**src/rtl/serial_tx_arbiter.sv**
```systemverilog
// serial_tx_arbiter
// Shares one serial line between N_REQ requesters with round-robin arbitration
// and sends the granted word as: start(0), DATA_W data bits LSB first, parity,
// stop(1), then GAP idle-high cycles. All outputs are registered.
//
// Ports
//   i_clk         system clock, rising edge
//   i_rst_n       asynchronous reset, active low
//   i_req         per-requester request level, held until granted
//   i_req_data    requester i word at [i*DATA_W +: DATA_W]
//   o_grant       one-hot 1-cycle pulse in the start-bit cycle
//   o_tx_out      serial line, idle high
//   o_busy        high from the start bit through the last gap cycle
//   o_owner       requester owning the current/last frame
//   o_frame_done  1-cycle pulse in the stop-bit cycle
//
// state  | meaning
// -------+-----------------------------------------------------------
// IDLE   | line high, arbitrate on every edge
// START  | start bit (0), grant pulse visible
// DATA   | DATA_W data bits from the shift register, LSB first
// PARITY | parity of the latched word
// STOP   | stop bit (1), frame_done pulse
// GAP    | line high for GAP cycles; last cycle also arbitrates
module serial_tx_arbiter #(
   parameter int N_REQ      = 4,
   parameter int DATA_W     = 7,
   parameter bit PARITY_ODD = 1'b0,
   parameter int GAP        = 1
) (
   input  logic                      i_clk,
   input  logic                      i_rst_n,
   input  logic [N_REQ-1:0]          i_req,
   input  logic [N_REQ*DATA_W-1:0]   i_req_data,
   output logic [N_REQ-1:0]          o_grant,
   output logic                      o_tx_out,
   output logic                      o_busy,
   output logic [$clog2(N_REQ)-1:0]  o_owner,
   output logic                      o_frame_done
);

   localparam int IDX_W = $clog2(N_REQ);
   localparam int CNT_W = $clog2(DATA_W + 1);
   localparam int GAP_W = $clog2(GAP + 1);

   typedef enum logic [2:0] {
      S_IDLE,
      S_START,
      S_DATA,
      S_PARITY,
      S_STOP,
      S_GAP
   } state_t;

   state_t              r_state;
   logic [IDX_W-1:0]    r_ptr;
   logic [DATA_W-1:0]   r_shreg;
   logic                r_parity;
   logic [CNT_W-1:0]    r_bit_cnt;
   logic [GAP_W-1:0]    r_gap_cnt;
   logic [N_REQ-1:0]    r_grant;
   logic                r_tx;
   logic                r_busy;
   logic [IDX_W-1:0]    r_owner;
   logic                r_frame_done;

   logic                w_any;
   logic                w_hit;
   logic [IDX_W-1:0]    w_win;
   logic [IDX_W-1:0]    w_ptr_nxt;
   logic [N_REQ-1:0]    w_grant;
   logic [DATA_W-1:0]   w_word;
   logic                w_launch;

   // Scanning downwards lets the lowest index at/after the pointer win;
   // indices below the pointer only count when nothing at/after it is set.
   always_comb begin
      w_any = |i_req;
      w_hit = 1'b0;
      w_win = '0;
      for (int j = N_REQ - 1; j >= 0; j--) begin
         if (i_req[j]) begin
            if (j >= int'(r_ptr)) begin
               w_win = IDX_W'(j);
               w_hit = 1'b1;
            end else if (!w_hit) begin
               w_win = IDX_W'(j);
            end
         end
      end
   end

   always_comb begin
      w_grant = '0;
      w_word  = '0;
      for (int j = 0; j < N_REQ; j++) begin
         if (w_win == IDX_W'(j)) begin
            w_grant[j] = 1'b1;
            w_word     = i_req_data[j*DATA_W +: DATA_W];
         end
      end
   end

   assign w_ptr_nxt = (w_win == IDX_W'(N_REQ - 1)) ? '0 : w_win + 1'b1;

   // Arbitration in the last gap cycle keeps back-to-back frames at
   // DATA_W+3+GAP cycles instead of paying an extra IDLE cycle.
   assign w_launch = w_any &&
                     ((r_state == S_IDLE) || ((r_state == S_GAP) && (r_gap_cnt == '0)));

   always_ff @(posedge i_clk or negedge i_rst_n) begin
      if (!i_rst_n) begin
         r_state      <= S_IDLE;
         r_ptr        <= '0;
         r_shreg      <= '0;
         r_parity     <= 1'b0;
         r_bit_cnt    <= '0;
         r_gap_cnt    <= '0;
         r_grant      <= '0;
         r_tx         <= 1'b1;
         r_busy       <= 1'b0;
         r_owner      <= '0;
         r_frame_done <= 1'b0;
      end else begin
         r_grant      <= '0;
         r_frame_done <= 1'b0;
         case (r_state)
            S_IDLE: begin
               r_tx   <= 1'b1;
               r_busy <= 1'b0;
            end
            S_START: begin
               r_state   <= S_DATA;
               r_tx      <= r_shreg[0];
               r_shreg   <= r_shreg >> 1;
               r_bit_cnt <= '0;
            end
            S_DATA: begin
               if (r_bit_cnt == CNT_W'(DATA_W - 1)) begin
                  r_state <= S_PARITY;
                  r_tx    <= r_parity;
               end else begin
                  r_tx      <= r_shreg[0];
                  r_shreg   <= r_shreg >> 1;
                  r_bit_cnt <= r_bit_cnt + 1'b1;
               end
            end
            S_PARITY: begin
               r_state      <= S_STOP;
               r_tx         <= 1'b1;
               r_frame_done <= 1'b1;
            end
            S_STOP: begin
               r_state   <= S_GAP;
               r_tx      <= 1'b1;
               r_gap_cnt <= GAP_W'(GAP - 1);
            end
            S_GAP: begin
               r_tx <= 1'b1;
               if (r_gap_cnt == '0) begin
                  r_state <= S_IDLE;
                  r_busy  <= 1'b0;
               end else begin
                  r_gap_cnt <= r_gap_cnt - 1'b1;
               end
            end
            default: begin
               r_state <= S_IDLE;
               r_tx    <= 1'b1;
               r_busy  <= 1'b0;
            end
         endcase

         if (w_launch) begin
            r_state  <= S_START;
            r_tx     <= 1'b0;
            r_busy   <= 1'b1;
            r_grant  <= w_grant;
            r_owner  <= w_win;
            r_ptr    <= w_ptr_nxt;
            r_shreg  <= w_word;
            r_parity <= (^w_word) ^ PARITY_ODD;
         end
      end
   end

   assign o_grant      = r_grant;
   assign o_tx_out     = r_tx;
   assign o_busy       = r_busy;
   assign o_owner      = r_owner;
   assign o_frame_done = r_frame_done;

endmodule

```
**config.mk**
```make
export PLATFORM = asap7
export DESIGN_NAME = serial_tx_arbiter
export DESIGN_NICKNAME = d
export VERILOG_FILES = /design/src/rtl/serial_tx_arbiter.sv
export SDC_FILE = /design/constraint.sdc
export NUM_CORES = 1
export LEC_CHECK = 0
export ABC_AREA = 1
export ABC_CLOCK_PERIOD_IN_PS = 830
export BUFFER_PORTS_ARGS = -buffer_cell BUFx2_ASAP7_75t_R
export CAP_MARGIN = 30
export CORE_MARGIN = 1
export CORE_UTILIZATION = 45
export CORNER = TC
export CTS_BUF_LIST = BUFx8_ASAP7_75t_R BUFx16f_ASAP7_75t_R
export CTS_CLUSTER_DIAMETER = 30
export DETAILED_ROUTE_END_ITERATION = 12
export GPL_ROUTABILITY_DRIVEN = 0
export PLACE_DENSITY = 0.68
export SLEW_MARGIN = 20
export SYNTH_ARGS = -nofsm -noshare
export SYNTH_HDL_FRONTEND = slang
export SYNTH_SLANG_ARGS = --single-unit
```
**constraint.sdc**
```tcl
# times in ps, capacitances in fF
create_clock -name i_clk -period 830 [get_ports i_clk]
set_input_delay 166 -clock i_clk [delete_from_list [all_inputs] [get_ports i_clk]]
set_output_delay 166 -clock i_clk [all_outputs]
set_load 5 [all_outputs]
```
==> results.ini, run 1 <==
[status]
outcome = finished clean

[floorplan]
chip_width_um = 9.91
fp.dieH_um = 9.91
die-area_um2 = 98.3
design.portCount = 43
floorplan.initialDensity_pct = 45.7
rows = 29
coreArea_um2 = 61.7

[timing]
final_period_demand_of_the_worst_path_ps = 523
timing.final.setup_violations = 0
layout_worst_path_cycle_share_pct = 63.0
worst-slew-pin-transition_ps = 144
achievable-frequency_mhz = 1910
timing_hold_violations_final = 0
fin_setup_tns_ps = 0
timing.final.ws_setup_ps = 307
skew_ps = 2.54
number_of_slew_limit_violations_in_the_final_report = 0
rsz0062_at_grt = false
worst_slew_margin_relative_to_its_limit_pct = 55.0

[finish]
antenna_cell_count = 0
drive_above_1_share_pct = 24.9
final_net_count = 312
num-fill-cells = 343
layout.area.seq_um2 = 9.48
utilization_pct = 54.9
multiInputGateArea_um2 = 16.0
synthToLayoutAreaGrowth_pct = 20.2

[critical_path]
rrSetupSlack_ps = 370
worst_r2r_endpoint = r_shreg[2]$_DFFE_PN0P_
reg2reg_from = r_state[2]$_DFFE_PN0P_
critPathKind = primary input to register
worst-path-max-fanout = 16
startpoint_type = primary input
timing.critical_path.to_type = register
required_ps = 856
ff2ff_path_depth = 10
cp_data_arrival_time_ps = 549

[power]
total_internal_power_mw = 0.135
cellLeakagePower_nw = 21.0
power.density_cell_area_mw_per_mm2 = 7630
p_clk_share_pct = 9.5
seqPwrFrac_pct = 26.5
comb_power_share_pct = 64.0
irDropWorstVdd_mv = 2.06
sw_frac_of_total_pct = 47.8
power.net_switching_mw = 0.124

[drt]
vias = 1887
viasPerCell = 5.63
totalWireLength_um = 465
wl_m4_um = 43
mean_routed_wirelength_per_cell_um = 1.39
drc_errors = 0
initialDrtViolationCount = 18
detail_route_antenna_nets = 0
drt_first_pass_iters = 2
route.layer.m2.wl_um = 181
routed-wl-m3_um = 219

[hold_path]
hold_crit_path_type = register to register
min_from = r_shreg[2]$_DFFE_PN0P_
hold_path_depth = 1
hold_path_end = r_shreg[2]$_DFFE_PN0P_

[cts]
max-clock-path-buffers = 2
cts_tree = done
tritoncts.num_buffers = 3
cts_hold_repair.buffers = 0
path_clk_slew_ps = 18
cts.root.buffer_cell = BUFx8_ASAP7_75t_R
cts.sink_count = 25
clkLatencyLatePin_ps = 46
post-cts-setup-buffer-count = 0
ctsHtreeMaxLevel = 1
postCtsResizedCells = 0

[placed_design]
detailed_place_hpwl_um = 395
pre_cts_setup_slack_ps = 254
buffers_on_ports = 42

[yosys]
synth_area_per_inst_um2 = 0.132
synth_seq_area_share_pct = 33.6
synth-seq-cells = 25
synth_area_um2 = 28.2
ys_types = 30
synthesis.yosys.warnings = 1
synthesis.instances = 213

[global_routing]
maximum_number_of_pins_on_one_net_before_global_route_repair = 26
gr-total-overflow = 0
grt_use_total_pct = 6.25
grt_pass1_vias = 1885
grt_first_pass_wirelength_um = 809

[flow_run]
cap_violations = 0

-- how the worst max path moves through the flow --
stage | endpoint | depth (start not counted) | start
after detailed placement | r_shreg[0]$_DFFE_PN0P_ | 11 | i_req[1]
after CTS | r_shreg[2]$_DFFE_PN0P_ | 11 | i_req[1]
final | r_shreg[2]$_DFFE_PN0P_ | 11 | i_req[1]
after global routing | r_shreg[4]$_DFFE_PN0P_ | 11 | i_req[1]
after floorplan | r_parity$_DFFE_PN0P_ | 14 | i_req[1]
after global placement | r_parity$_DFFE_PN0P_ | 13 | i_req[3]
-- cell usage in the layout, fill, tap and decap left out, types with 6 or more instances in the layout --
| cell type | count |
|---|---|
| AND3x1_ASAP7_75t_R | 6 |
| AO21x1_ASAP7_75t_R | 17 |
| AOI21x1_ASAP7_75t_R | 8 |
| BUFx2_ASAP7_75t_R | 42 |
| DFFASRHQNx1_ASAP7_75t_R | 25 |
| INVx1_ASAP7_75t_R | 31 |
| NAND2x1_ASAP7_75t_R | 30 |
| NAND3x1_ASAP7_75t_R | 18 |
| NOR2x1_ASAP7_75t_R | 24 |
| OAI21x1_ASAP7_75t_R | 14 |
| TIEHIx1_ASAP7_75t_R | 25 |
-- Yosys cell counts --
library cell              n  area (µm²)
OR2x2_ASAP7_75t_R         2       0.175
OAI22x1_ASAP7_75t_R       1       0.146
BUFx6f_ASAP7_75t_R        4       0.583
NOR2x1_ASAP7_75t_R       24        2.10
BUFx3_ASAP7_75t_R         1      0.0875
DFFASRHQNx1_ASAP7_75t_R  25        9.48
INVx2_ASAP7_75t_R         1      0.0583
BUFx12f_ASAP7_75t_R       1       0.262
XOR2x2_ASAP7_75t_R        3       0.481
NAND3x2_ASAP7_75t_R       1       0.292
NOR2x2_ASAP7_75t_R        3       0.437
OR3x1_ASAP7_75t_R         4       0.350
XOR2x1_ASAP7_75t_R        2       0.350
BUFx2_ASAP7_75t_R         3       0.219
OA21x2_ASAP7_75t_R        2       0.204
AOI221x1_ASAP7_75t_R      1       0.204
OA221x2_ASAP7_75t_R       1       0.233
AO21x1_ASAP7_75t_R       17        1.49
AND3x1_ASAP7_75t_R        6       0.525
OAI21x1_ASAP7_75t_R      14        1.63
AOI21x1_ASAP7_75t_R       8       0.933
NAND2x2_ASAP7_75t_R       2       0.292
NAND2x1_ASAP7_75t_R      30        2.62
AND2x2_ASAP7_75t_R        4       0.350
NOR3x1_ASAP7_75t_R        1       0.160
INVx4_ASAP7_75t_R         1      0.0875
TIEHIx1_ASAP7_75t_R       1      0.0437
INVx1_ASAP7_75t_R        31        1.36
AOI22x1_ASAP7_75t_R       1       0.146
NAND3x1_ASAP7_75t_R      18        2.89
-- final cells by class --
type	instances	share of cell area [%]
clock inverter	1	0.258
timing repair buffer	45	10.3
multi-input combinational	145	47.2
clock buffer	3	1.55
tap	58	4.99
sequential	25	28.0
inverter	33	4.43
tie	25	3.23
-- logic make-up (layout without fill, tap and decap cells) --
logic type / Yosys count / after routing / synth area share [%]
compound gates: 45 / 45 / 17.7
xor+xnor: 5 / 5 / 2.95
buf+inv: 42 / 82 / 9.42
flops: 25 / 25 / 33.6
other cells: 1 / 25 / 0.155
simple gates: 95 / 95 / 36.2
-- registers in the layout (all words and copies together), names as in the netlist --
| register | cells |
|---|---|
| r_shreg | 7 |
| o_grant | 4 |
| r_bit_cnt | 3 |
| r_state | 3 |
| o_owner | 2 |
| r_ptr | 2 |
| o_busy | 1 |
| o_frame_done | 1 |
| o_tx_out | 1 |
| r_parity | 1 |
-- worst max-delay path, cell delays in order --
cell,delay (ps)
BUFx2_ASAP7_75t_R,15
INVx1_ASAP7_75t_R,15
NAND2x1_ASAP7_75t_R,19
OR3x1_ASAP7_75t_R,28
AND2x2_ASAP7_75t_R,44
INVx1_ASAP7_75t_R,68
NAND2x1_ASAP7_75t_R,79
INVx1_ASAP7_75t_R,43
AO21x1_ASAP7_75t_R,31
AO21x1_ASAP7_75t_R,26
OAI21x1_ASAP7_75t_R,9
-- per-layer routing --
metal | track usage, % | part of all wire [%]
M7 | 0 | 0
M6 | 0 | 0
M5 | 2.24 | 4.5
M4 | 2.40 | 9.2
M3 | 12.3 | 47
M2 | 13.6 | 39
-- stage by stage --
step | instance area [µm²] | hold WS (ps) | power [mW] | cells
6_report | 33.9 | 57.0 | 0.259 | 335
5_1_grt | 33.9 | 58.8 | 0.269 | 335
4_1_cts | 33.7 | 57.1 | 0.259 | 334
3_5_place_dp | 33.1 | 57.5 | 0.235 | 330
3_3_place_gp | 32.8 | 57.3 | 0.232 | 328
2_1_floorplan | 29.2 | 54.7 | 0.219 | 237
-- power groups by stage --
stage	Clock (mW)	Combinational [mW]	Sequential, mW
2_1_floorplan	0	0.152	0.0665
6_report	0.0246	0.165	0.0685
3_5_place_dp	0	0.165	0.0695
5_1_grt	0.0256	0.174	0.0698
3_3_place_gp	0	0.163	0.0694
4_1_cts	0.0249	0.166	0.0687
Power figures use the tool's default switching activity.
==> inputs of run 2 (changes only) <==
Settings changed: ABC_CLOCK_PERIOD_IN_PS 830 to 470, PLACE_DENSITY 0.68 to 0.71.
Clock period 830 ps to 470 ps, I/O delays scaled along.
==> run 2 against run 1 <==
Compared with the run above: worst setup slack got worse by 240 ps; cell count increased by 0.90%; register-to-register slack got worse by 300 ps; critical path depth unchanged; first-iteration DRC count increased by 22%; hold slack got worse by 1.3 ps; total power increased by 78%; design area increased by 0.43%; clock power increased by 78%.
==> results.ini, run 2 (synthesis results as in run 1) <==
[cts]
ctsHtreeMaxLevel = 1  ; unchanged
tritoncts.num_buffers = 3  ; unchanged
post-cts-setup-buffer-count = 0  ; unchanged
path_clk_slew_ps = 18  ; about the same
cts.sink_count = 25  ; unchanged
cts_hold_repair.buffers = 0  ; unchanged
max-clock-path-buffers = 2  ; unchanged
cts.root.buffer_cell = BUFx8_ASAP7_75t_R
cts_tree = done
postCtsResizedCells = 0  ; unchanged
clkLatencyLatePin_ps = 47  ; about the same

[finish]
regMostFlops = r_shreg
final_net_count = 315  ; +0.96%
stdcell_count = 338  ; +0.90%
drive_above_1_share_pct = 25.7  ; +0.80 points
synthToLayoutAreaGrowth_pct = 20.7
num-fill-cells = 353  ; +2.9%
multiInputGateArea_um2 = 16.0  ; unchanged
largest_register_ffs = 7  ; unchanged
antenna_cell_count = 0  ; unchanged
final_common_cell = BUFx2_ASAP7_75t_R
layout.cells.most_common_list = BUFx2_ASAP7_75t_R, INVx1_ASAP7_75t_R, NAND2x1_ASAP7_75t_R
layout.area.seq_um2 = 9.48  ; unchanged

[power]
power.density_cell_area_mw_per_mm2 = 13500  ; +78%
irDropWorstVdd_mv = 3.40  ; +65%
cellLeakagePower_nw = 21.1  ; +0.45%
finalPower_mw = 0.461  ; +78%

[drt]
totalWireLength_um = 469  ; +0.86%
initialDrtViolationCount = 22  ; +4
vias = 1882  ; -0.26%
viasPerCell = 5.57  ; -1.2%
mean_routed_wirelength_per_cell_um = 1.39  ; about the same
drt_first_pass_iters = 2  ; unchanged
drc_errors = 0  ; unchanged
detail_route_antenna_nets = 0  ; unchanged

[critical_path]
timing.critical_path.to_type = register
required_ps = 499  ; -357 ps
critPathKind = register to register
crit_buf_inv = 1  ; -3
startpoint_type = register
cpLargestDelayFamily = simple AND/OR/NAND/NOR gates
worst-path-max-fanout = 8  ; -8
timing.critical_path.cells = AND2x2, AOI21x1, INVx4, OAI21x1, NAND2x1, NAND2x1, NOR2x1, XOR2x2, XOR2x2, XOR2x1, OAI21x1
critical_path.max_stage_delay_ps = 90  ; +11 ps
cp_data_arrival_time_ps = 433  ; -116 ps
critical-path-slowest-cell = DFFASRHQNx1_ASAP7_75t_R

[timing]
timing.final.ws_setup_ps = 66.4  ; -241 ps
final_period_demand_of_the_worst_path_ps = 404
fin_setup_tns_ps = 0  ; unchanged
worst-slew-pin-transition_ps = 111  ; -32.5 ps
worst_slew_margin_relative_to_its_limit_pct = 65.2  ; +10 points
layout_worst_path_cycle_share_pct = 85.9
timing.final.setup_violations = 0  ; unchanged
rsz0062_at_grt = false
timing_hold_violations_final = 0  ; unchanged
finalHoldWorstSlack_ps = 55.7  ; -1.25 ps
achievable-frequency_mhz = 2480
number_of_slew_limit_violations_in_the_final_report = 0  ; unchanged
skew_ps = 2.65  ; +0.118 ps

[global_routing]
grt.m4_usage_pct = 2.52  ; +0.12 points
maximum_number_of_pins_on_one_net_before_global_route_repair = 26  ; unchanged
grt_first_pass_wirelength_um = 796  ; -1.6%
gr-total-overflow = 0  ; unchanged
grt_pass1_vias = 1830  ; -2.9%
grt_use_total_pct = 6.19  ; -0.065 points
m3_layer_usage_reported_by_global_route_pct = 12.5  ; +0.16 points
global_route.usage.m2_pct = 13.1  ; -0.56 points
global_route.peak_usage_layer = M2

[floorplan]
die-area_um2 = 98.3  ; unchanged
chip_width_um = 9.91  ; unchanged
design.portCount = 43  ; unchanged
coreArea_um2 = 61.7  ; unchanged
floorplan.initialDensity_pct = 45.7  ; unchanged
rows = 29  ; unchanged
fp.dieH_um = 9.91  ; unchanged

[placed_design]
detailed_place_hpwl_um = 392  ; -0.63%
pre_cts_setup_slack_ps = 40.3  ; -214 ps
buffers_on_ports = 42  ; unchanged
post-place-cells = 334  ; +1.2%

[flow_run]
cap_violations = 0  ; unchanged

[hold_path]
hold_crit_path_type = register to register

[status]
outcome = finished clean

==> run 2: changes by cell type in the layout (fill, tap and decap cells not counted), sizes merged <==
| cell | previous run | this run |
|---|---|---|
| BUF | 48 | 51 |
==> run 2: layout make-up <==
cell class                 count  share of cell area [%]
tap                           58                    4.97
tie                           25                    3.21
clock inverter                 1                   0.257
multi-input combinational    145                    47.0
timing repair buffer          48                    10.7
sequential                    25                    27.8
inverter                      33                    4.41
clock buffer                   3                    1.54
==> run 2: layer usage <==
layer | part of all wire, % | routed length (µm) | vias up
M1 | - | - | 782
M2 | 39 | 183 | 1000
M3 | 48 | 225 | 83
M4 | 9.0 | 42 | 17
M5 | 3.4 | 16 | 0
M6 | 0 | 0 | 0
M7 | 0 | 0 | -
==> run 2: stage by stage <==
stage,area (µm²),utilization (%)
2_1_floorplan,29.2,-
3_3_place_gp,33.4,54.1
3_5_place_dp,33.4,54.1
4_1_cts,34.0,55.1
5_1_grt,34.0,55.1
6_report,34.0,55.1
==> run 2: power by group <==
part	internal [mW]	switching (mW)	total [mW]
logic	0.121	0.175	0.296
registers	0.0982	0.0229	0.121
clock network	0.0229	0.0209	0.0438
total	0.242	0.219	0.461
==> run 2: path summary, 6_finish.rpt <==
path                                     endpoint  cells after the start                    from  slack (ps)
max in group asynchronous      o_tx_out$_DFF_PN1_                      1                 i_rst_n         356
min                        r_shreg[4]$_DFFE_PN0P_                      1  r_shreg[4]$_DFFE_PN0P_          56
min in group asynchronous  r_shreg[2]$_DFFE_PN0P_                      1                 i_rst_n          63
max reg2reg                  r_parity$_DFFE_PN0P_                     11    r_ptr[1]$_DFFE_PN0P_          66
min reg2reg                r_shreg[4]$_DFFE_PN0P_                      1  r_shreg[4]$_DFFE_PN0P_          56
max                          r_parity$_DFFE_PN0P_                     11    r_ptr[1]$_DFFE_PN0P_          66
==> inputs of run 3 (changes only) <==
Settings changed: ABC_CLOCK_PERIOD_IN_PS 470 to 475, PLACE_DENSITY 0.71 to 0.68.
Clock period 470 ps to 475 ps, I/O delays scaled along.
==> run 3 against run 2 <==
Compared with the run above: cell count grew 0.30%; utilization grew 0.095 points; clock power shrank 5.7%; critical path type unchanged; flip-flop and latch count is the same; first-iteration DRC count did not move; clock-buffer cell count stayed put; sequential share of layout area barely moved; hold slack gained 0.63 ps; critical path depth increased by 1; combinational power about the same; via count fell by 1.4%.
==> results.ini, run 3 (synthesis results as in run 1) <==
[global_routing]
maximum_number_of_pins_on_one_net_before_global_route_repair = 26  ; unchanged
grt_use_total_pct = 6.50  ; +0.32 points
grt_first_pass_wirelength_um = 840  ; +5.5%
grt_pass1_vias = 1962  ; +7.2%
gr-total-overflow = 0  ; unchanged

[cts]
path_clk_slew_ps = 18  ; about the same
cts.sink_count = 25  ; unchanged
tritoncts.num_buffers = 3  ; unchanged
post-cts-setup-buffer-count = 0  ; unchanged
clkLatencyLatePin_ps = 46  ; about the same
max-clock-path-buffers = 2  ; unchanged
cts.root.buffer_cell = BUFx8_ASAP7_75t_R
cts_hold_repair.buffers = 0  ; unchanged
ctsHtreeMaxLevel = 1  ; unchanged
cts_tree = done
postCtsResizedCells = 0  ; unchanged

[floorplan]
rows = 29  ; unchanged
die-area_um2 = 98.3  ; unchanged
coreArea_um2 = 61.7  ; unchanged
floorplan.initialDensity_pct = 45.7  ; unchanged
design.portCount = 43  ; unchanged
chip_width_um = 9.91  ; unchanged
fp.dieH_um = 9.91  ; unchanged

[critical_path]
required_ps = 503  ; +4 ps
critPathKind = register to register
startpoint_type = register
timing.critical_path.to_type = register
cp_data_arrival_time_ps = 421  ; -12 ps
worst-path-max-fanout = 8  ; unchanged

[timing]
achievable-frequency_mhz = 2550  ; +2.8%
final_period_demand_of_the_worst_path_ps = 393  ; -11.1 ps
layout_worst_path_cycle_share_pct = 82.6  ; -3.2 points
fin_setup_tns_ps = 0  ; unchanged
number_of_slew_limit_violations_in_the_final_report = 0  ; unchanged
worst_slew_margin_relative_to_its_limit_pct = 65.1  ; -0.087 points
worst-slew-pin-transition_ps = 112  ; +0.279 ps
timing.final.setup_violations = 0  ; unchanged
timing_hold_violations_final = 0  ; unchanged
timing.final.ws_setup_ps = 82.5  ; +16.1 ps
skew_ps = 2.54  ; -0.113 ps
rsz0062_at_grt = false

[power]
total_internal_power_mw = 0.240  ; -0.95%
seqPwrFrac_pct = 26.3  ; about the same
sw_frac_of_total_pct = 47.3  ; -0.19 points
power.net_switching_mw = 0.215  ; -1.7%
cellLeakagePower_nw = 21.2  ; +0.28%
p_clk_share_pct = 9.1  ; -0.4 points
comb_power_share_pct = 64.6  ; +0.4 points
power.density_cell_area_mw_per_mm2 = 13300  ; -1.5%
finalPower_mw = 0.455  ; -1.3%
irDropWorstVdd_mv = 3.25  ; -4.6%

[finish]
multiInputGateArea_um2 = 16.0  ; unchanged
layout.area.seq_um2 = 9.48  ; unchanged
final_common_cell = BUFx2_ASAP7_75t_R
largest_register_ffs = 7  ; unchanged
antenna_cell_count = 0  ; unchanged
utilization_pct = 55.2  ; +0.095 points
final_net_count = 316  ; +0.32%
regMostFlops = r_shreg
synthToLayoutAreaGrowth_pct = 21.0
num-fill-cells = 366  ; +3.7%
layout.cells.most_common_list = BUFx2_ASAP7_75t_R, INVx1_ASAP7_75t_R, NAND2x1_ASAP7_75t_R
drive_above_1_share_pct = 26.0  ; +0.26 points

[drt]
initialDrtViolationCount = 22  ; unchanged
viasPerCell = 5.47  ; -1.7%
totalWireLength_um = 472  ; +0.64%
drt_first_pass_iters = 3  ; +1
drc_errors = 0  ; unchanged
vias = 1855  ; -1.4%
mean_routed_wirelength_per_cell_um = 1.39  ; +0.34%
detail_route_antenna_nets = 0  ; unchanged

[hold_path]
hold_crit_path_type = register to register

[placed_design]
detailed_place_hpwl_um = 395  ; +0.71%
pre_cts_setup_slack_ps = 57.0  ; +16.7 ps
buffers_on_ports = 42  ; unchanged

[status]
outcome = finished clean

[flow_run]
cap_violations = 0  ; unchanged

run 3: power groups by stage:
stage	Sequential, mW	Clock, mW	Combinational [mW]
floorplan	0.116	0	0.266
global placement	0.121	0	0.295
detailed placement	0.121	0	0.296
CTS	0.120	0.0419	0.296
global route	0.122	0.0438	0.310
finish	0.120	0.0413	0.294
run 3: final cells by class:
class	instances	share of cell area, %
Tap cell	58	4.96
Tie cell	25	3.21
Clock inverter	1	0.171
Multi-Input combinational cell	145	47.0
Clock buffer	3	1.54
Timing Repair Buffer	49	10.9
Inverter	33	4.41
Sequential cell	25	27.8
run 3: per-layer routing:
layer / vias up / routed length [µm] / track usage, %
M2: 966 / 189 / 14.4
M5: 0 / 22 / 2.42
M7: - / 0 / 0
M4: 23 / 36 / 2.07
M1: 783 / - / -
M3: 83 / 223 / 12.9
M6: 0 / 0 / 0
run 3: path summary, 6_finish.rpt:
path	slack, ps	cells after the start	startpoint	endpoint
setup reg to reg	82	12	r_ptr[1]$_DFFE_PN0P_	r_parity$_DFFE_PN0P_
hold / removal	56	1	r_shreg[3]$_DFFE_PN0P_	r_shreg[3]$_DFFE_PN0P_
hold reg to reg	56	1	r_shreg[3]$_DFFE_PN0P_	r_shreg[3]$_DFFE_PN0P_
max in group asynchronous	360	1	i_rst_n	o_tx_out$_DFF_PN1_
setup / recovery	82	12	r_ptr[1]$_DFFE_PN0P_	r_parity$_DFFE_PN0P_
min in group asynchronous	62	1	i_rst_n	r_state[2]$_DFFE_PN0P_
run 3: critical path, stage by stage, from the launching register on:
cell and delay, ps:
DFFASRHQNx1_ASAP7_75t_R 90, AND2x2_ASAP7_75t_R 41, AOI21x1_ASAP7_75t_R 27, BUFx3_ASAP7_75t_R 40, AOI22x1_ASAP7_75t_R 31, NOR2x1_ASAP7_75t_R 22
NOR2x1_ASAP7_75t_R 16, NAND2x1_ASAP7_75t_R 20, NAND2x1_ASAP7_75t_R 14, AOI21x1_ASAP7_75t_R 15, NOR2x1_ASAP7_75t_R 15, XOR2x1_ASAP7_75t_R 27
OAI21x1_ASAP7_75t_R 12
run 3: metrics by stage:
stage / hold WS (ps) / cells / area, µm²
after detailed placement: 56.4 / 335 / 33.5
final: 56.3 / 339 / 34.1
after global routing: 58.2 / 339 / 34.1
after floorplan: 54.7 / 237 / 29.2
after CTS: 56.9 / 339 / 34.1
after global placement: 56.6 / 335 / 33.5
